File: src/rtl/datapath_pkg.sv
// Shared constants for the two-stage datapath: ALU opcodes and default sizing.
package datapath_pkg;

  localparam int unsigned DefaultWidth = 32;
  localparam int unsigned DefaultNregs = 8;

  localparam logic [2:0] OpAnd  = 3'b000;
  localparam logic [2:0] OpOr   = 3'b001;
  localparam logic [2:0] OpAdd  = 3'b010;
  localparam logic [2:0] OpXor  = 3'b011;
  localparam logic [2:0] OpNor  = 3'b100;
  localparam logic [2:0] OpNone = 3'b101;
  localparam logic [2:0] OpSub  = 3'b110;
  localparam logic [2:0] OpSlt  = 3'b111;

endpackage

File: src/rtl/pipelined_datapath_if.sv
// Operation issue and result bundle for pipelined_datapath.
interface pipelined_datapath_if
  import datapath_pkg::*;
#(
  parameter int unsigned WIDTH = DefaultWidth,
  parameter int unsigned AW    = $clog2(DefaultNregs)
);
  logic             valid_in;
  logic             hold;
  logic             wr;
  logic [2:0]       ALUControl;
  logic [AW-1:0]    addr1;
  logic [AW-1:0]    addr2;
  logic [AW-1:0]    addr3;
  logic             use_imm;
  logic [WIDTH-1:0] imm;
  logic             clr_ovf;
  logic [WIDTH-1:0] Result;
  logic             Zero;
  logic             Overflow;
  logic             valid_out;
  logic             ovf_sticky;

  modport master (
    output valid_in, hold, wr, ALUControl, addr1, addr2, addr3, use_imm, imm, clr_ovf,
    input  Result, Zero, Overflow, valid_out, ovf_sticky
  );

  modport slave (
    input  valid_in, hold, wr, ALUControl, addr1, addr2, addr3, use_imm, imm, clr_ovf,
    output Result, Zero, Overflow, valid_out, ovf_sticky
  );
endinterface

File: src/rtl/alu_param.sv
// Combinational ALU with two's-complement wrap and signed-overflow detection.
module alu_param
  import datapath_pkg::*;
#(
  parameter int unsigned WIDTH = DefaultWidth
) (
  input  logic [WIDTH-1:0] a,
  input  logic [WIDTH-1:0] b,
  input  logic [2:0]       op,
  output logic [WIDTH-1:0] result,
  output logic             overflow
);
  logic [WIDTH-1:0] sum;
  logic [WIDTH-1:0] diff;
  logic             add_ovf;
  logic             sub_ovf;
  logic             lt;

  assign sum     = a + b;
  assign diff    = a - b;
  assign add_ovf = (a[WIDTH-1] == b[WIDTH-1]) && (sum[WIDTH-1] != a[WIDTH-1]);
  assign sub_ovf = (a[WIDTH-1] != b[WIDTH-1]) && (diff[WIDTH-1] != a[WIDTH-1]);
  // Difference sign flipped on overflow gives the true signed comparison.
  assign lt      = diff[WIDTH-1] ^ sub_ovf;

  always_comb begin
    result   = '0;
    overflow = 1'b0;
    case (op)
      OpAnd: result = a & b;
      OpOr:  result = a | b;
      OpXor: result = a ^ b;
      OpNor: result = ~(a | b);
      OpAdd: begin
        result   = sum;
        overflow = add_ovf;
      end
      OpSub: begin
        result   = diff;
        overflow = sub_ovf;
      end
      OpSlt: result = {{(WIDTH-1){1'b0}}, lt};
      default: result = '0;
    endcase
  end
endmodule

File: src/rtl/pipelined_datapath.sv
// Two-stage issue/execute datapath with inline register file and full bypass
// from the execute stage, so dependent operations never stall.
module pipelined_datapath
  import datapath_pkg::*;
#(
  parameter int unsigned WIDTH = DefaultWidth,
  parameter int unsigned NREGS = DefaultNregs,
  localparam int unsigned AW   = $clog2(NREGS)
) (
  input logic                clk,
  input logic                rst,
  pipelined_datapath_if.slave bus
);
  logic [WIDTH-1:0] regs_q [NREGS];

  logic             s_valid_q;
  logic             s_wr_q;
  logic [AW-1:0]    s_addr3_q;
  logic [2:0]       s_op_q;
  logic [WIDTH-1:0] s_a_q;
  logic [WIDTH-1:0] s_b_q;

  logic [WIDTH-1:0] res_q;
  logic             zero_q;
  logic             ovf_q;
  logic             valid_q;
  logic             sticky_q;

  logic [WIDTH-1:0] alu_res;
  logic             alu_ovf;
  logic             fwd;
  logic [WIDTH-1:0] opnd_a;
  logic [WIDTH-1:0] rd_b;
  logic [WIDTH-1:0] opnd_b;

  alu_param #(
    .WIDTH(WIDTH)
  ) u_alu (
    .a       (s_a_q),
    .b       (s_b_q),
    .op      (s_op_q),
    .result  (alu_res),
    .overflow(alu_ovf)
  );

  // The op in the stage register writes back on the next edge; forward it now.
  assign fwd    = s_valid_q && s_wr_q;
  assign opnd_a = (fwd && (s_addr3_q == bus.addr1)) ? alu_res : regs_q[bus.addr1];
  assign rd_b   = (fwd && (s_addr3_q == bus.addr2)) ? alu_res : regs_q[bus.addr2];
  assign opnd_b = bus.use_imm ? bus.imm : rd_b;

  always_ff @(posedge clk or negedge rst) begin
    if (!rst) begin
      s_valid_q <= 1'b0;
      s_wr_q    <= 1'b0;
      s_addr3_q <= '0;
      s_op_q    <= '0;
      s_a_q     <= '0;
      s_b_q     <= '0;
    end else if (!bus.hold) begin
      s_valid_q <= bus.valid_in;
      s_wr_q    <= bus.wr;
      s_addr3_q <= bus.addr3;
      s_op_q    <= bus.ALUControl;
      s_a_q     <= opnd_a;
      s_b_q     <= opnd_b;
    end
  end

  always_ff @(posedge clk or negedge rst) begin
    if (!rst) begin
      for (int i = 0; i < NREGS; i++) regs_q[i] <= '0;
    end else if (!bus.hold && fwd) begin
      regs_q[s_addr3_q] <= alu_res;
    end
  end

  always_ff @(posedge clk or negedge rst) begin
    if (!rst) begin
      valid_q <= 1'b0;
      res_q   <= '0;
      zero_q  <= 1'b0;
      ovf_q   <= 1'b0;
    end else if (!bus.hold) begin
      valid_q <= s_valid_q;
      if (s_valid_q) begin
        res_q  <= alu_res;
        zero_q <= (alu_res == '0);
        ovf_q  <= alu_ovf;
      end
    end
  end

  // A new overflow beats a simultaneous clear; clear still works under hold.
  always_ff @(posedge clk or negedge rst) begin
    if (!rst) begin
      sticky_q <= 1'b0;
    end else if (!bus.hold && s_valid_q && alu_ovf) begin
      sticky_q <= 1'b1;
    end else if (bus.clr_ovf) begin
      sticky_q <= 1'b0;
    end
  end

  assign bus.Result     = res_q;
  assign bus.Zero       = zero_q;
  assign bus.Overflow   = ovf_q;
  assign bus.valid_out  = valid_q;
  assign bus.ovf_sticky = sticky_q;
endmodule
File: src/flat_wrapper.sv
// flat-port wrapper written by rule: the top's interface ports become plain ports
module pipelined_datapath_flat import datapath_pkg::*;
#(
  parameter int unsigned WIDTH = DefaultWidth,
  parameter int unsigned NREGS = DefaultNregs,
  localparam int unsigned AW   = $clog2(NREGS)
)
  (clk, rst, bus_valid_in, bus_hold, bus_wr, bus_ALUControl, bus_addr1, bus_addr2, bus_addr3, bus_use_imm, bus_imm, bus_clr_ovf, bus_Result, bus_Zero, bus_Overflow, bus_valid_out, bus_ovf_sticky);
  pipelined_datapath_if #(.WIDTH(WIDTH)) bus_i ();
  input logic clk;
  input logic rst;
  input wire logic [$bits(bus_i.valid_in)-1:0] bus_valid_in;
  input wire logic [$bits(bus_i.hold)-1:0] bus_hold;
  input wire logic [$bits(bus_i.wr)-1:0] bus_wr;
  input wire logic [$bits(bus_i.ALUControl)-1:0] bus_ALUControl;
  input wire logic [$bits(bus_i.addr1)-1:0] bus_addr1;
  input wire logic [$bits(bus_i.addr2)-1:0] bus_addr2;
  input wire logic [$bits(bus_i.addr3)-1:0] bus_addr3;
  input wire logic [$bits(bus_i.use_imm)-1:0] bus_use_imm;
  input wire logic [$bits(bus_i.imm)-1:0] bus_imm;
  input wire logic [$bits(bus_i.clr_ovf)-1:0] bus_clr_ovf;
  output wire logic [$bits(bus_i.Result)-1:0] bus_Result;
  output wire logic [$bits(bus_i.Zero)-1:0] bus_Zero;
  output wire logic [$bits(bus_i.Overflow)-1:0] bus_Overflow;
  output wire logic [$bits(bus_i.valid_out)-1:0] bus_valid_out;
  output wire logic [$bits(bus_i.ovf_sticky)-1:0] bus_ovf_sticky;
  assign bus_i.valid_in = bus_valid_in;
  assign bus_i.hold = bus_hold;
  assign bus_i.wr = bus_wr;
  assign bus_i.ALUControl = bus_ALUControl;
  assign bus_i.addr1 = bus_addr1;
  assign bus_i.addr2 = bus_addr2;
  assign bus_i.addr3 = bus_addr3;
  assign bus_i.use_imm = bus_use_imm;
  assign bus_i.imm = bus_imm;
  assign bus_i.clr_ovf = bus_clr_ovf;
  assign bus_Result = bus_i.Result;
  assign bus_Zero = bus_i.Zero;
  assign bus_Overflow = bus_i.Overflow;
  assign bus_valid_out = bus_i.valid_out;
  assign bus_ovf_sticky = bus_i.ovf_sticky;
  pipelined_datapath #(.WIDTH(WIDTH), .NREGS(NREGS)) u_core (.clk(clk), .rst(rst), .bus(bus_i));
endmodule
File: config.mk
export PLATFORM = ihp-sg13g2
export DESIGN_NAME = pipelined_datapath_flat
export DESIGN_NICKNAME = d
export VERILOG_FILES = /design/src/rtl/datapath_pkg.sv /design/src/rtl/pipelined_datapath_if.sv /design/src/rtl/alu_param.sv /design/src/rtl/pipelined_datapath.sv /design/src/flat_wrapper.sv
export SDC_FILE = /design/constraint.sdc
export NUM_CORES = 1
export LEC_CHECK = 0
export BUFFER_PORTS_ARGS = -buffer_cell sg13g2_buf_2
export CORE_ASPECT_RATIO = 1.1
export CORE_MARGIN = 17
export CORE_UTILIZATION = 35
export DETAILED_ROUTE_END_ITERATION = 7
export PLACE_DENSITY_LB_ADDON = 0.1
export REMOVE_ABC_BUFFERS = 1
export SLEW_MARGIN = 15
export SYNTH_ARGS = -nofsm -noshare
export SYNTH_HDL_FRONTEND = slang
export SYNTH_SLANG_ARGS = --single-unit
File: constraint.sdc
create_clock -name clk -period 2.8 [get_ports clk]
set_input_delay 0.28 -clock clk [delete_from_list [all_inputs] [get_ports clk]]
set_output_delay 0.28 -clock clk [all_outputs]
set_load 0.03 [all_outputs]
File: ihp-sg13g2_excerpts/config.mk
# Excerpt of ihp-sg13g2/config.mk
# The design's config.mk overrides what is set with ?=.
export DONT_USE_CELLS += \
sg13g2_lgcp_1 \
sg13g2_sighold \
sg13g2_slgcp_1 \
sg13g2_dfrbp_2
export CORE_MARGIN ?= 17.5
export PLACE_DENSITY ?= 0.65
export MIN_ROUTING_LAYER    ?= Metal2
export MAX_ROUTING_LAYER    ?= Metal5
File: ihp-sg13g2_excerpts/tech.lef
# Excerpt of ihp-sg13g2/lef/sg13g2_tech.lef
LAYER Metal2
  TYPE ROUTING ;
  DIRECTION VERTICAL ;
  PITCH 0.48 ;
  WIDTH 0.20 ;
END Metal2
LAYER Metal3
  TYPE ROUTING ;
  DIRECTION HORIZONTAL ;
  PITCH 0.42 ;
  WIDTH 0.20 ;
END Metal3
LAYER Metal4
  TYPE ROUTING ;
  DIRECTION VERTICAL ;
  PITCH 0.48 ;
  WIDTH 0.20 ;
END Metal4
LAYER Metal5
  TYPE ROUTING ;
  DIRECTION HORIZONTAL ;
  PITCH 0.42 ;
  WIDTH 0.20 ;
END Metal5
# Excerpt of ihp-sg13g2/lef/sg13g2_stdcell.lef
SITE CoreSite
  CLASS CORE ;
  SIZE 0.48 BY 3.78 ;
END CoreSite
File: ihp-sg13g2_excerpts/setRC.tcl
# Excerpt of ihp-sg13g2/setRC.tcl
# Resistance in kohm and capacitance in pF, per um of wire. Final timing uses extracted values instead.
set_layer_rc -layer Metal2 -resistance 2.53519E-03 -capacitance 1.69121E-04
set_layer_rc -layer Metal3 -resistance 1.54329E-03 -capacitance 1.82832E-04
set_layer_rc -layer Metal4 -resistance 6.31424E-04 -capacitance 1.66454E-04
set_layer_rc -layer Metal5 -resistance 6.84051E-04 -capacitance 8.57431E-05
set_wire_rc -signal -resistance 2.07259E-03 -capacitance 1.73072E-04
set_wire_rc -clock -resistance 2.48603E-03 -capacitance 1.44812E-04
File: ihp-sg13g2_excerpts/cells.lib
/* An excerpt, not the whole library; the values are those that the flow read. It holds, for a
   selection of cell families, the type with the most total area after synthesis of run 1. It also
   covers part of the worst setup path after synthesis of run 1. Delay tables are given for some
   arcs of that path, cut to the rows and columns near its slews and loads. Where several tables fit
   an arc's edges, the slowest sets its delay; tables that set no delay on this path are left out.
   Other cells, attributes and tables are omitted. */
/* ihp-sg13g2/lib/sg13g2_stdcell_typ_1p20V_25C.lib */
library (sg13g2_stdcell_typ_1p20V_25C) {
  delay_model : table_lookup;
  capacitive_load_unit (1,pf);
  leakage_power_unit : "1pW";
  time_unit : "1ns";
  voltage_unit : "1V";
  nom_temperature : 25;
  nom_voltage : 1.2;
  operating_conditions (sg13g2_stdcell_typ_1p20V_25C) {
    process : 1;
    temperature : 25;
    voltage : 1.2;
  }
  lu_table_template (TIMING_DELAY_7x7ds1) {
    variable_1 : input_net_transition;
    variable_2 : total_output_net_capacitance;
  }
  cell (sg13g2_a21oi_1) {
    area : 9.072;
    cell_leakage_power : 114.477;
    pin (Y) {
      direction : "output";
      function : "!((A1*A2)+B1)";
    }
    pin (A1) {
      direction : "input";
      capacitance : 0.00301392;
    }
    pin (A2) {
      direction : "input";
      capacitance : 0.00304949;
    }
    pin (B1) {
      direction : "input";
      capacitance : 0.00287829;
    }
  }
  cell (sg13g2_a221oi_1) {
    area : 14.5152;
    pin (Y) {
      direction : "output";
      function : "!((A1*A2)+(B1*B2)+C1)";
      timing () {
        related_pin : "C1";
        timing_sense : negative_unate;
        timing_type : combinational;
        when : "(!A1 * !A2 * B1 * !B2)";
        cell_rise (TIMING_DELAY_7x7ds1) {
          index_1 ("0.0186, 0.0966");
          index_2 ("0.001, 0.0234");
          values ( \
            "0.0608354, 0.227885", \
            "0.0892334, 0.26018" \
          );
        }
      }
    }
    pin (A1) {
      direction : "input";
      capacitance : 0.00296655;
    }
    pin (A2) {
      direction : "input";
      capacitance : 0.00300247;
    }
    pin (B1) {
      direction : "input";
      capacitance : 0.00292453;
    }
    pin (B2) {
      direction : "input";
      capacitance : 0.00302059;
    }
    pin (C1) {
      direction : "input";
      capacitance : 0.0028559;
    }
  }
  cell (sg13g2_and4_1) {
    area : 14.5152;
    pin (X) {
      direction : "output";
      function : "(A*B*C*D)";
      timing () {
        related_pin : "D";
        timing_sense : positive_unate;
        timing_type : combinational;
        cell_rise (TIMING_DELAY_7x7ds1) {
          index_1 ("0.0186, 0.0966");
          index_2 ("0.001, 0.0234");
          values ( \
            "0.139669, 0.222515", \
            "0.167619, 0.250848" \
          );
        }
      }
    }
    pin (A) {
      direction : "input";
      capacitance : 0.00236977;
    }
    pin (B) {
      direction : "input";
      capacitance : 0.00249579;
    }
    pin (C) {
      direction : "input";
      capacitance : 0.00249119;
    }
    pin (D) {
      direction : "input";
      capacitance : 0.00249915;
    }
  }
  cell (sg13g2_buf_8) {
    area : 23.5872;
    pin (X) {
      direction : "output";
      function : "A";
      timing () {
        related_pin : "A";
        timing_sense : positive_unate;
        timing_type : combinational;
        cell_rise (TIMING_DELAY_7x7ds1) {
          index_1 ("0.0186, 0.0966");
          index_2 ("0.001, 0.1872, 0.312");
          values ( \
            "0.0558704, 0.128711, 0.172578", \
            "0.0936785, 0.167695, 0.211413" \
          );
        }
      }
    }
    pin (A) {
      direction : "input";
      capacitance : 0.00856578;
    }
  }
  cell (sg13g2_dfrbpq_1) {
    area : 48.9888;
    cell_leakage_power : 510.516;
    pin (Q) {
      direction : "output";
      function : "IQ";
      timing () {
        related_pin : "CLK";
        timing_sense : non_unate;
        timing_type : rising_edge;
        cell_rise (TIMING_DELAY_7x7ds1) {
          index_1 ("0.0186, 0.0966");
          index_2 ("0.001, 0.0234");
          values ( \
            "0.156312, 0.221556", \
            "0.193883, 0.259702" \
          );
        }
      }
    }
    pin (CLK) {
      direction : "input";
      capacitance : 0.00276968;
    }
    pin (D) {
      direction : "input";
      capacitance : 0.00141962;
    }
    pin (RESET_B) {
      direction : "input";
      capacitance : 0.00508666;
    }
    ff (IQ,IQN) {
      clear : "RESET_B'";
      clocked_on : "CLK";
      next_state : "D";
    }
  }
  cell (sg13g2_mux4_1) {
    area : 38.1024;
    cell_leakage_power : 464.975;
    pin (X) {
      direction : "output";
      function : "(A0*(!S0*!S1))+(A1*(S0*!S1))+(A2*(!S0*S1))+(A3*(S0*S1))";
    }
    pin (A0) {
      direction : "input";
      capacitance : 0.0027824;
    }
    pin (A1) {
      direction : "input";
      capacitance : 0.00275974;
    }
    pin (A2) {
      direction : "input";
      capacitance : 0.00278105;
    }
    pin (A3) {
      direction : "input";
      capacitance : 0.00284281;
    }
    pin (S0) {
      direction : "input";
      capacitance : 0.00824878;
    }
    pin (S1) {
      direction : "input";
      capacitance : 0.00501805;
    }
  }
  cell (sg13g2_nand3_1) {
    area : 9.072;
    pin (Y) {
      direction : "output";
      function : "!(A*B*C)";
      timing () {
        related_pin : "C";
        timing_sense : negative_unate;
        timing_type : combinational;
        cell_fall (TIMING_DELAY_7x7ds1) {
          index_1 ("0.0186, 0.0966");
          index_2 ("0.001, 0.0234");
          values ( \
            "0.0571511, 0.192513", \
            "0.0828929, 0.223763" \
          );
        }
      }
    }
    pin (A) {
      direction : "input";
      capacitance : 0.00287977;
    }
    pin (B) {
      direction : "input";
      capacitance : 0.00300949;
    }
    pin (C) {
      direction : "input";
      capacitance : 0.00297917;
    }
  }
  cell (sg13g2_nor2_1) {
    area : 7.2576;
    cell_leakage_power : 82.9235;
    pin (Y) {
      direction : "output";
      function : "!(A+B)";
    }
    pin (A) {
      direction : "input";
      capacitance : 0.00304068;
    }
    pin (B) {
      direction : "input";
      capacitance : 0.00291906;
    }
  }
  cell (sg13g2_o21ai_1) {
    area : 9.072;
    pin (Y) {
      direction : "output";
      function : "!((A1+A2)*B1)";
      timing () {
        related_pin : "A1";
        timing_sense : negative_unate;
        timing_type : combinational;
        cell_fall (TIMING_DELAY_7x7ds1) {
          index_1 ("0.174, 0.3294");
          index_2 ("0.001, 0.0234");
          values ( \
            "0.089886, 0.206298", \
            "0.11147, 0.254549" \
          );
        }
      }
    }
    pin (A1) {
      direction : "input";
      capacitance : 0.00337155;
    }
    pin (A2) {
      direction : "input";
      capacitance : 0.0033406;
    }
    pin (B1) {
      direction : "input";
      capacitance : 0.00320963;
    }
  }
  cell (sg13g2_or4_1) {
    area : 14.5152;
    pin (X) {
      direction : "output";
      function : "(A+B+C+D)";
      timing () {
        related_pin : "B";
        timing_sense : positive_unate;
        timing_type : combinational;
        cell_fall (TIMING_DELAY_7x7ds1) {
          index_1 ("0.0186, 0.0966");
          index_2 ("0.001, 0.0234");
          values ( \
            "0.181325, 0.268258", \
            "0.207851, 0.294941" \
          );
        }
      }
    }
    pin (A) {
      direction : "input";
      capacitance : 0.00258785;
    }
    pin (B) {
      direction : "input";
      capacitance : 0.00249715;
    }
    pin (C) {
      direction : "input";
      capacitance : 0.00246439;
    }
    pin (D) {
      direction : "input";
      capacitance : 0.00238229;
    }
  }
}
# Cells and area after synthesis of run 1, for the excerpt's cell types
# cell count total_area_um2
set synth_cells_by_type {}
lappend synth_cells_by_type {dfrbpq_1 364 17831.9}
lappend synth_cells_by_type {mux4_1 128 4877.1}
lappend synth_cells_by_type {a21oi_1 366 3320.4}
lappend synth_cells_by_type {nor2_1 403 2924.8}
lappend synth_cells_by_type {o21ai_1 254 2304.3}
lappend synth_cells_by_type {a221oi_1 62 899.9}
lappend synth_cells_by_type {nand3_1 41 372.0}
lappend synth_cells_by_type {buf_8 11 259.5}
lappend synth_cells_by_type {or4_1 12 174.2}
lappend synth_cells_by_type {and4_1 11 159.7}
lappend synth_cells_by_type {{types not in the excerpt (32)} 1176 11569.1}
lappend synth_cells_by_type {{all cells} 2828 44692.8}

# Slew, load and delay along the worst setup path after synthesis of run 1
# OpenSTA, ideal clock, no wires.
dict set report synth_path_start {
  kind {register to register}
  launch_clk_at_ns 0.0000
}
# cell pins edge_in_out input_slew_ns load_pF cell_delay_ns t_out_ns
set synth_arcs {}
lappend synth_arcs {dfrbpq_1 {CLK to Q} {rise to rise} 0.0000 0.0087 0.1698 0.1698}
lappend synth_arcs {buf_8 {A to X} {rise to rise} 0.0467 0.0338 0.0824 0.2522}
lappend synth_arcs {nand3_1 {C to Y} {rise to fall} 0.0314 0.0030 0.0733 0.3254}
lappend synth_arcs {a221oi_1 {B2 to Y} {fall to rise} 0.0534 0.0091 0.1929 0.5183}
lappend synth_arcs {o21ai_1 {A1 to Y} {rise to fall} 0.1828 0.0026 0.0994 0.6177}
lappend synth_arcs {buf_2 {A to X} {fall to fall} 0.0545 0.0267 0.1126 0.7304}
lappend synth_arcs {a221oi_1 {C1 to Y} {fall to rise} 0.0537 0.0022 0.0830 0.8134}
lappend synth_arcs {nand3b_1 {A_N to Y} {rise to rise} 0.0998 0.0023 0.0930 0.9064}
lappend synth_arcs {buf_1 {A to X} {rise to rise} 0.0408 0.0117 0.0907 0.9971}
lappend synth_arcs {mux2_1 {S to X} {rise to rise} 0.0579 0.0024 0.1015 1.0986}
lappend synth_arcs {and4_1 {A to X} {rise to rise} 0.0300 0.0023 0.1230 1.2215}
lappend synth_arcs {buf_1 {A to X} {rise to rise} 0.0363 0.0078 0.0771 1.2986}
lappend synth_arcs {and4_1 {B to X} {rise to rise} 0.0422 0.0026 0.1423 1.4408}
lappend synth_arcs {and4_1 {D to X} {rise to rise} 0.0408 0.0031 0.1555 1.5964}
lappend synth_arcs {nand4_1 {C to Y} {rise to fall} 0.0416 0.0025 0.0984 1.6948}
lappend synth_arcs {or4_1 {B to X} {fall to fall} 0.0697 0.0025 0.2044 1.8992}
lappend synth_arcs {or4_1 {B to X} {fall to fall} 0.0404 0.0024 0.1942 2.0934}
lappend synth_arcs {or4_1 {C to X} {fall to fall} 0.0403 0.0033 0.1822 2.2756}
lappend synth_arcs {o21ai_1 {A1 to Y} {fall to rise} 0.0430 0.0014 0.0786 2.3543}
dict set report synth_capture {
  arrival_time_ns 2.3543
  required_time_ns 2.6723
  setup_slack_ns 0.3180
}

==> results.txt, run 1 <==
worst vdd ir: 11400 uV
global-route track usage on Metal2: 25.1%
placed instance count: 3154
Yosys top cell area share: 39.9%
RePlAce Congestion: 0.503
commonest non-fill, non-tap cell in the layout: buf_1
dpl ws: -0.206 ns
setup ws final: -0.0520 ns
GRT Max-Usage Layer: Metal2
placed cell areas: 0.0470 sq mm
Buffers on Ports: 86
DPL Wire Length: 101 mm
DR vias: 22900
row count: 98
CTS tree: done
max-fanout violation count: 0
Syn Area/Cell: 15.8 sq um
total global routing overflow: 0
Synth area leaders: dfrbpq_1 (40%), mux4_1 (11%), a21oi_1 (7.4%), nor2_1 (6.5%), o21ai_1 (5.2%)
kind of critical path: register to register
Finished Layout Cells: 3272
Vias/cell: 7.00
initial antenna violation count: 1
routed len/inst: 38.4 microns
clock sinks: 364
Crit path top cell by count: o21ai_1
Crit path max-delay family: compound AO/OA/AOI/OAI gates
Routed WL: 126 mm
die area: 0.153 sq mm
share of cells above drive strength 1: 10.2%
CP Cell Sequence: buf_2 > nor2b_2 > o21ai_1 > a21o_1 > o21ai_1 > buf_1 > nand2b_1 > a21oi_2 > o21ai_1 > a221oi_1 > buf_2 > nor2_1 > a22oi_1 > nand4_1 > or4_1 > or4_1 > o21ai_1
Critical Path Fanout Max: 6
Final ANT Viol Nets: 0
GRT Util Overall: 10.4%
CORE AREA: 0.126 sq mm
commonest non-fill, non-tap cells in the layout: buf_1 (556), nor2_1 (400), a21oi_1 (352)
I/O pin count: 87
total CTS buffers: 55
Slew Limit Fails: 0
synthesis-to-layout area growth: 12.8%
Final min period: 2.85 ns
final cycle utilization of the critical path: 102%
Slew @ Worst Pin: 0.585 ns
Final Cell Area: 0.0504 sq mm
Antenna Cells: 0
Syn Std Cell Area: 0.0447 sq mm
synth warn: 1
drt first pass iters: 5
drt first-iter violations: 1432
Buffers & Inverters on Critical Path: 3
# hold bufs at CTS: 0
status: finished with violations
WP data arrival: 3.01 ns
power per cell area: 496 mW/mm^2
Max Clk Rate: 351 MHz
root buf cell: buf_16
CP startpoint kind: register
Die Ht: 409 microns
Longest Clk Path Bufs: 3
Mapped Cells: 2828
grt Metal3 use: 17.2%
vias in the first global route: 23200
Clock Skews: 0.00966 ns
Cell variety after synth: 42
Slew Limit Headroom: 76.7%
area leader, netlist: dfrbpq_1
post-synthesis register bit count: 364
clock latency on the worst-skew pair: 0.29 ns
RSZ-0062 raised after global routing: true
CP Capture Type: register
leakage: 4970 nW
Max-Cap Viols: 0
GRT Metal4 Usage: 0.263%
Taps Inserted: 0
Setup Viol. Count Final: 1
Hold/Removal Path Class: primary input to register
DRC Markers: 0
failing checks: negative setup slack
sequential fraction of the synthesis area: 39.9%
final hold violation count: 0
CP max stage delay: 0.31 ns
# fillers: 8000
nets@finish: 3322
first-pass GRT wire length: 182 mm
largest net degree at the start of global routing: 9
CP Data Required Time: 2.95 ns
Initial Util: 35.5%
Clock H-tree levels: 3
Reg clk slew, reported paths: 0.03 ns
CP max stage cell: or4_1
Die X: 375 microns
Synth Flop Type: dfrbpq_1
cell type report:
type / instances / area [sq um] / share of cell area, %
multi-input combinational: 2054 / 23600 / 46.9
sequential: 364 / 17900 / 35.4
timing repair buffer: 744 / 6030 / 12.0
clock buffer: 57 / 2590 / 5.13
inverter: 52 / 294 / 0.583
clock inverter: 1 / 10.9 / 0.0216
state kept, by name, summed over array words and instances, names as in the netlist:
name                   cells
u_core.regs_q            256
u_core.bus.Result         32
u_core.s_a_q              32
u_core.s_b_q              32
u_core.s_addr3_q           3
u_core.s_op_q              3
u_core.bus.Overflow        1
u_core.bus.Zero            1
u_core.bus.ovf_sticky      1
u_core.bus.valid_out       1
u_core.s_valid_q           1
u_core.s_wr_q              1
per-layer routing:
layer / vias up / wire length [microns]
Metal1: 11300 / -
Metal2: 11000 / 63900
Metal3: 610 / 57600
Metal4: 12 / 3970
Metal5: - / 66
worst reg2reg max path, delay by kind of cell, from the launching register on:
family                 cells  stage delay [ns]
buffers and inverters      3             0.39
AO/OA/AOI/OAI              8             1.13
AND/OR/NAND/NOR            6             0.97
flip-flops                 1             0.23
metrics by stage:
step | total power, mW | util, % | TNS, ns | hold slack (ns)
finish | 25.0 | 40.0 | -0.0520 | 0.182
detailed placement | 19.9 | 37.3 | -0.740 | 0.276
floorplan | 16.3 | - | -226.82 | 0.290
CTS | 24.8 | 39.6 | -0.00653 | 0.115
global placement | 19.8 | 37.3 | -0.309 | 0.274
global route | 26.3 | 40.0 | -3.17 | 0.107
cell usage after synthesis, types with 5 or more instances:
| master | instances |
|---|---|
| mux4_1 | 128 |
| nand2b_2 | 6 |
| or2_1 | 23 |
| or4_1 | 12 |
| buf_4 | 28 |
| a21o_1 | 29 |
| mux2_1 | 116 |
| xor2_1 | 18 |
| nand2_1 | 258 |
| nor4_1 | 25 |
| a22oi_1 | 35 |
| a221oi_1 | 62 |
| or3_1 | 9 |
| and3_1 | 10 |
| nand3b_1 | 9 |
| and4_1 | 11 |
| dfrbpq_1 | 364 |
| a21oi_1 | 366 |
| buf_2 | 49 |
| inv_1 | 50 |
| o21ai_1 | 254 |
| nand3_1 | 41 |
| buf_8 | 11 |
| buf_1 | 268 |
| nor3_1 | 57 |
| nand2b_1 | 47 |
| nor2b_1 | 39 |
| nor2_1 | 403 |
| nand4_1 | 23 |
| a21oi_2 | 5 |
| and2_1 | 30 |
| nor4_2 | 8 |
| xnor2_1 | 18 |
cell families after synthesis:
| family | synth area share, % |
|---|---|
| and+or+nand+nor | 19.2 |
| AOI/OAI and AO/OA | 16.5 |
| buffers and inverters | 7.69 |
| DFF | 39.9 |
| muxes | 15.6 |
| xor gates and xnor gates | 1.17 |
where the power goes:
group,total [mW],internal (mW),switching [mW]
clock network,4.63,2.96,1.66
logic,9.01,3.96,5.05
registers,11.3,10.1,1.24
total,25.0,17.0,7.94
final timing paths:
check / startpoint / end / slack [ns] / depth (start not counted)
worst max-delay path: u_core.s_a_q[14]$_DFFE_PN0N_ / u_core.bus.Zero$_DFFE_PN0P_ / -0.05 / 17
worst min-delay path: bus_clr_ovf / u_core.bus.ovf_sticky$_DFFE_PN0P_ / 0.18 / 3
worst max register to register: u_core.s_a_q[14]$_DFFE_PN0N_ / u_core.bus.Zero$_DFFE_PN0P_ / -0.05 / 17
worst min register to register: u_core.bus.Result[18]$_DFFE_PN0P_ / u_core.bus.Result[18]$_DFFE_PN0P_ / 0.28 / 2
max in group asynchronous: rst / u_core.regs_q[121]$_DFFE_PN0P_ / 1.61 / 5
min in group asynchronous: rst / u_core.regs_q[69]$_DFFE_PN0P_ / 0.23 / 1
repair_timing:
action | in CTS | in global routing
setup endpoints to repair | 25 | 106
setup buffers | 34 | 36
pin swaps | 33 | 58
resized for setup | 22 | 61
(Power assumes the default switching activity.)
==> run 2: changes to the inputs <==
==> constraint.sdc (replaced) <==
create_clock -name clk -period 2.8 [get_ports clk]
set_input_delay 0.7 -clock clk [delete_from_list [all_inputs] [get_ports clk]]
set_output_delay 0.7 -clock clk [all_outputs]
set_load 0.03 [all_outputs]
==> run 2 against run 1 <==
Compared with the run above:
- the flow now finishes without violations
- power down 0.65%
- final cell count down 0.18%
- core utilization about the same
- global-route usage about the same
- critical endpoint unchanged
- largest cell class unchanged
==> results.txt, run 2 (synthesized netlist as in run 1, its figures left out) <==
status: complete, no violations
DPL Wire Length: 101 mm
first-pass GRT wire length: 182 mm
max-fanout violation count: 0
I/O pin count: 87
post-layout util: 40.0%
WP data arrival: 2.97 ns
CP Launch Point: u_core.s_a_q[17]$_DFFE_PN0N_
placed cell areas: 0.0472 sq mm
vias in the first global route: 23100
CP Capture Type: register
drt first-iter violations: 1387
Finished Layout Cells: 3266
worst vdd ir: 7580 uV
Slew Limit Fails: 0
Setup Viol. Count Final: 0
# fillers: 7979
drt first pass iters: 5
DRC Markers: 0
Final min period: 2.80 ns
placed instance count: 3160
nets@finish: 3316
RePlAce Congestion: 0.515
Taps Inserted: 0
Max-Cap Viols: 0
routed len/inst: 38.3 microns
share of cells above drive strength 1: 10.9%
root buf cell: buf_16
Vias/cell: 6.97
Routed WL: 125 mm
Most flops, register: u_core.regs_q
kind of critical path: register to register
CORE AREA: 0.126 sq mm
CTS tree: done
row count: 98
die area: 0.153 sq mm
GRT Util Overall: 10.4%
initial antenna violation count: 1
clock sinks: 364
Clock Skews: 0.00843 ns
commonest non-fill, non-tap cells in the layout: buf_1 (521), nor2_1 (402), a21oi_1 (360)
Max Clk Rate: 357 MHz
CP Data Required Time: 2.97 ns
Final ANT Viol Nets: 0
hold wc startpoint: u_core.bus.Result[13]$_DFFE_PN0P_
largest net degree at the start of global routing: 9
Reg clk slew, reported paths: 0.03 ns
final cycle utilization of the critical path: 100%
RSZ-0062 raised after global routing: true
clock latency on the worst-skew pair: 0.29 ns
Clock H-tree levels: 3
Longest Clk Path Bufs: 3
synthesis-to-layout area growth: 12.8%
total CTS buffers: 55
Slew Limit Headroom: 74.1%
Buffers on Ports: 86
Die Ht: 409 microns
Hold Slack: 0.280 ns
Hold/Removal Path Class: register to register
Slew @ Worst Pin: 0.650 ns
final hold violation count: 0
Antenna Cells: 0
power per cell area: 492 mW/mm^2
max reg flops: 256
RR Startpoint: u_core.s_a_q[17]$_DFFE_PN0N_
DR vias: 22800
Critical Path Fanout Max: 3
total global routing overflow: 0
CP startpoint kind: register
Final Cell Area: 0.0504 sq mm
Initial Util: 35.5%
leakage: 4980 nW
commonest non-fill, non-tap cell in the layout: buf_1
Die X: 375 microns
[run 2: cell count changes in the layout (fill, tap and decap cells not counted), sizes merged]
cell	before	now
buf	801	795
[run 2: layout make-up]
| class | instances | area (sq um) | area share, % |
|---|---|---|---|
| multi-input combinational | 2054 | 23600 | 46.7 |
| inverter | 52 | 290 | 0.576 |
| timing repair buffer | 738 | 6110 | 12.1 |
| clock buffer | 57 | 2590 | 5.13 |
| sequential | 364 | 17900 | 35.4 |
| clock inverter | 1 | 10.9 | 0.0216 |
[run 2: power by group]
group / switching [mW] / internal, mW
Sequential: 1.22 / 10.1
Clock: 1.66 / 2.96
Combinational: 4.98 / 3.87
[run 2: stage by stage]
| step | setup slack, ns | power, mW | TNS [ns] |
|---|---|---|---|
| 5_1_grt | -0.159 | 26.2 | -1.73 |
| 3_5_place_dp | -0.218 | 19.9 | -0.394 |
| 4_1_cts | -0.00710 | 24.6 | -0.00710 |
| 2_1_floorplan | -2.04 | 16.3 | -347.78 |
| 6_report | 0.00115 | 24.8 | 0 |
| 3_3_place_gp | -0.255 | 19.8 | -0.284 |
[run 2: worst max-delay path: stages (launching register included)]
cell and delay (ns):
dfrbpq_1 0.22, xnor2_1 0.19, or4_1 0.15, a21oi_1 0.06
a221oi_1 0.32, a21oi_2 0.14, buf_2 0.12, a21oi_2 0.09
a21o_2 0.10, nand3b_1 0.16, and4_2 0.15, nor4_2 0.21
nand4_1 0.21, or4_1 0.29, or4_1 0.19, o21ai_1 0.08
[run 2: final timing paths]
path / cells past startpoint / endpoint / slack (ns)
worst min register to register: 2 / u_core.bus.Result[13]$_DFFE_PN0P_ / 0.28
worst max register to register: 15 / u_core.bus.Zero$_DFFE_PN0P_ / 0.001
max in group asynchronous: 5 / u_core.regs_q[15]$_DFFE_PN0P_ / 1.20
worst min-delay path: 2 / u_core.bus.Result[13]$_DFFE_PN0P_ / 0.28
min in group asynchronous: 1 / u_core.bus.Result[6]$_DFFE_PN0P_ / 0.78
worst max-delay path: 15 / u_core.bus.Zero$_DFFE_PN0P_ / 0.001
[run 2: per-layer routing]
layer	vias up	track usage [%]	routed length [microns]	share of wire, %
Metal1	11300	-	-	-
Metal2	10900	24.9	62600	50
Metal3	597	17.0	57400	46
Metal4	8	0.616	5210	4.2
Metal5	-	0	38	0.030
[run 2: what timing repair did]
action                     4_1_cts  5_1_grt
setup endpoints to repair       12      118
hold buffers                     0        0
setup buffers                    9       42
gates resized for setup          9       64
pin swaps                       16       60
==> run 3: changes to the inputs <==
--- a/config.mk
+++ b/config.mk
@@ -5,6 +5,7 @@
 export SDC_FILE = /design/constraint.sdc
 export NUM_CORES = 1
 export LEC_CHECK = 0
+export ABC_AREA = 1
 export BUFFER_PORTS_ARGS = -buffer_cell sg13g2_buf_2
 export CORE_ASPECT_RATIO = 1.1
 export CORE_MARGIN = 17
==> run 3 against run 2 <==
Compared with the run above:
- the flow now finishes with violations (negative setup slack)
- sequential share of layout area is essentially flat
- power shrank 18%
- global-route usage grew 0.64 points
- hold slack gained 0.018 ns
- area after synthesis shrank 6.7%
- cell area shrank 0.37%
==> results.txt, run 3 <==
status: finished with violations
failing checks: negative setup slack
share of cells above drive strength 1: 14.5%
nets@finish: 3794
setup ws final: -0.629 ns
Min-Delay Path Depth: 2
Finished Layout Cells: 3744
multiplexer share of the synthesized area: 1.52%
Hold Slack: 0.299 ns
Syn Std Cell Area: 0.0417 sq mm
R2R setup slack: -0.63 ns
final cycle utilization of the critical path: 122%
Final Cell Area: 0.0502 sq mm
row count: 95
post-layout util: 42.6%
worst vdd ir: 11600 uV
CP max stage delay: 0.19 ns
# hold bufs at CTS: 0
final hold violation count: 0
area of the multi-input gates: 0.0207 sq mm
Metal3 wire len: 57.9 mm
Clock Skews: 0.0102 ns
synth warn: 1
Buffers on Ports: 86
Reg2Reg Depth: 51
Longest Clk Path Bufs: 3
Die X: 363 microns
Slew Limit Fails: 0
routed len/inst: 33.3 microns
commonest non-fill, non-tap cell in the layout: buf_1
Pint: 14.7 mW
RePlAce Congestion: 0.476
Crit path top cell by count: nand2_2
combinational family with the most area after synthesis: simple AND/OR/NAND/NOR gates
Max-Cap Viols: 0
RSZ-0062 raised after global routing: true
clock latency on the worst-skew pair: 0.30 ns
drt first pass iters: 5
placed cell areas: 0.0452 sq mm
# fillers: 7539
Reg power frac: 50.2%
dpl ws: -0.590 ns
Mapped Cells: 3174
die area: 0.144 sq mm
xor/xnor cell area share of the yosys netlist: 0.557%
CP max stage cell: dfrbpq_1
hold wc startpoint: u_core.bus.Result[26]$_DFFE_PN0P_
GRT Util Overall: 11.1%
commonest non-fill, non-tap cells in the layout: buf_1 (558), a21oi_1 (412), nor2_1 (408)
Most flops, register: u_core.regs_q
Sw Ratio: 27.8%
Max Clk Rate: 292 MHz
Routed WL: 125 mm
Slew @ Worst Pin: 0.459 ns
first-pass GRT wire length: 183 mm
Hold/Removal Path Class: register to register
Vias/cell: 6.50
setup total negative slack: -46.43 ns
most numerous cell in the Yosys netlist: a21oi_1
synthesis-to-layout area growth: 20.4%
total global routing overflow: 0
vias in the first global route: 24200
RR Startpoint: u_core.s_b_q[1]$_DFFE_PN0N_
DPL Wire Length: 97.5 mm
Critical Path Fanout Max: 4
drt first-iter violations: 1634
Compound-Gate Fraction of Synth Area: 21.7%
total CTS buffers: 55
placed instance count: 3616
Clock H-tree levels: 3
Final min period: 3.43 ns
power per cell area: 405 mW/mm^2
Reg clk slew, reported paths: 0.03 ns
max-fanout violation count: 0
Die Ht: 396 microns
Syn Area/Cell: 13.1 sq um
part of the power in combinational logic: 26.9%
DR vias: 24300
clock sinks: 364
WP data arrival: 3.59 ns
CORE AREA: 0.118 sq mm
initial antenna violation count: 0
Final ANT Viol Nets: 0
Clk pwr share: 22.8%
FF/Latch Area: 0.0178 sq mm
top cell types by occurrence after synthesis: a21oi_1 (520), nand2_1 (421), nor2_1 (410)
Metal4 WL: 5.51 mm
CP startpoint kind: register
hold endpoint: u_core.bus.Result[26]$_DFFE_PN0P_
P_sw: 5.65 mW
Metal2 wire length: 61.2 mm
Reg-to-Reg End: u_core.s_b_q[29]$_DFFE_PN0N_
Setup Viol. Count Final: 127
root buf cell: buf_16
kind of critical path: register to register
max reg flops: 256
Initial Util: 35.3%
post-synthesis register bit count: 364
leakage: 4500 nW
Cell variety after synth: 35
DRC Markers: 0
largest net degree at the start of global routing: 9
Pwr Total: 20.3 mW
Yosys top cell area share: 42.7%
Synth Flop Type: dfrbpq_1
area leader, netlist: dfrbpq_1
Synth area leaders: dfrbpq_1 (43%), a21oi_1 (11%), nand2_1 (7.3%), nor2_1 (7.1%), o21ai_1 (6.5%)
CP Capture Type: register
sequential fraction of the synthesis area: 42.7%
I/O pin count: 87
CP Data Required Time: 2.96 ns
Slew Limit Headroom: 81.7%
Antenna Cells: 0
CTS tree: done
Taps Inserted: 0
post-synthesis simple-gate area fraction: 24.0%
## run 3: cell types whose count changed in the layout (fill, tap and decap cells not counted), moves of 51 or more
cell / delta
inv_1: +219
nand3_1: +180
nand2_1: +132
mux4_1: -128
a21oi_2: +100
nand2_2: +93
mux2_1: -81
a21oi_1: +52
a22oi_1: +51
## run 3: worst max-delay path: cells and delay by family, from the launching register on
| family | cells | cell delay (ns) |
|---|---|---|
| simple gates | 42 | 2.23 |
| buf+inv | 6 | 0.54 |
| flops | 1 | 0.19 |
| compound gates | 2 | 0.19 |
| xor+xnor | 1 | 0.17 |
## run 3: final cells by class
type	count	share of cell area (%)
clock buffers	57	5.15
multi-input cells	2250	41.1
inverters	282	3.25
clock inverters	1	0.0217
repair buffers	790	15.0
flip-flops and latches	364	35.5
## run 3: how the worst max path moves through the flow
stage                                start                        endpoint
4_1_cts        u_core.s_a_q[1]$_DFFE_PN0N_     u_core.bus.Zero$_DFFE_PN0P_
3_3_place_gp   u_core.s_b_q[1]$_DFFE_PN0N_  u_core.regs_q[122]$_DFFE_PN0P_
6_report       u_core.s_b_q[1]$_DFFE_PN0N_    u_core.s_b_q[29]$_DFFE_PN0N_
5_1_grt        u_core.s_b_q[1]$_DFFE_PN0N_    u_core.s_b_q[29]$_DFFE_PN0N_
2_1_floorplan                 bus_addr2[2]    u_core.s_b_q[16]$_DFFE_PN0N_
3_5_place_dp   u_core.s_b_q[1]$_DFFE_PN0N_   u_core.regs_q[28]$_DFFE_PN0P_
## run 3: power by group through the flow
stage               sequential [mW]  combinational (mW)  clock (mW)
global route                   10.4                6.07        4.85
global placement               10.2                4.48           0
floorplan                      10.1                2.74           0
finish                         10.2                5.48        4.64
CTS                            10.2                5.09        4.67
detailed placement             10.2                4.55           0
## run 3: cells by family (layout without fill, tap and decap cells)
family,after synthesis,count (layout)
compound gates,955,955
xor+xnor,16,16
buf+inv,560,1130
flops,364,364
mux,35,35
simple gates,1244,1244
## run 3: per-layer routing
metal / GRT usage (%) / share of wire, % / vias up
Metal5: 0 / 0.099 / -
Metal4: 0.373 / 4.4 / 24
Metal3: 18.5 / 46 / 766
Metal2: 25.9 / 49 / 11600
Metal1: - / - / 12000
## run 3: what timing repair did
item | 4_1_cts | 5_1_grt
setup endpoints to repair | 147 | 196
pin swaps | 14 | 30
resized for setup | 160 | 152
setup buffers | 50 | 40
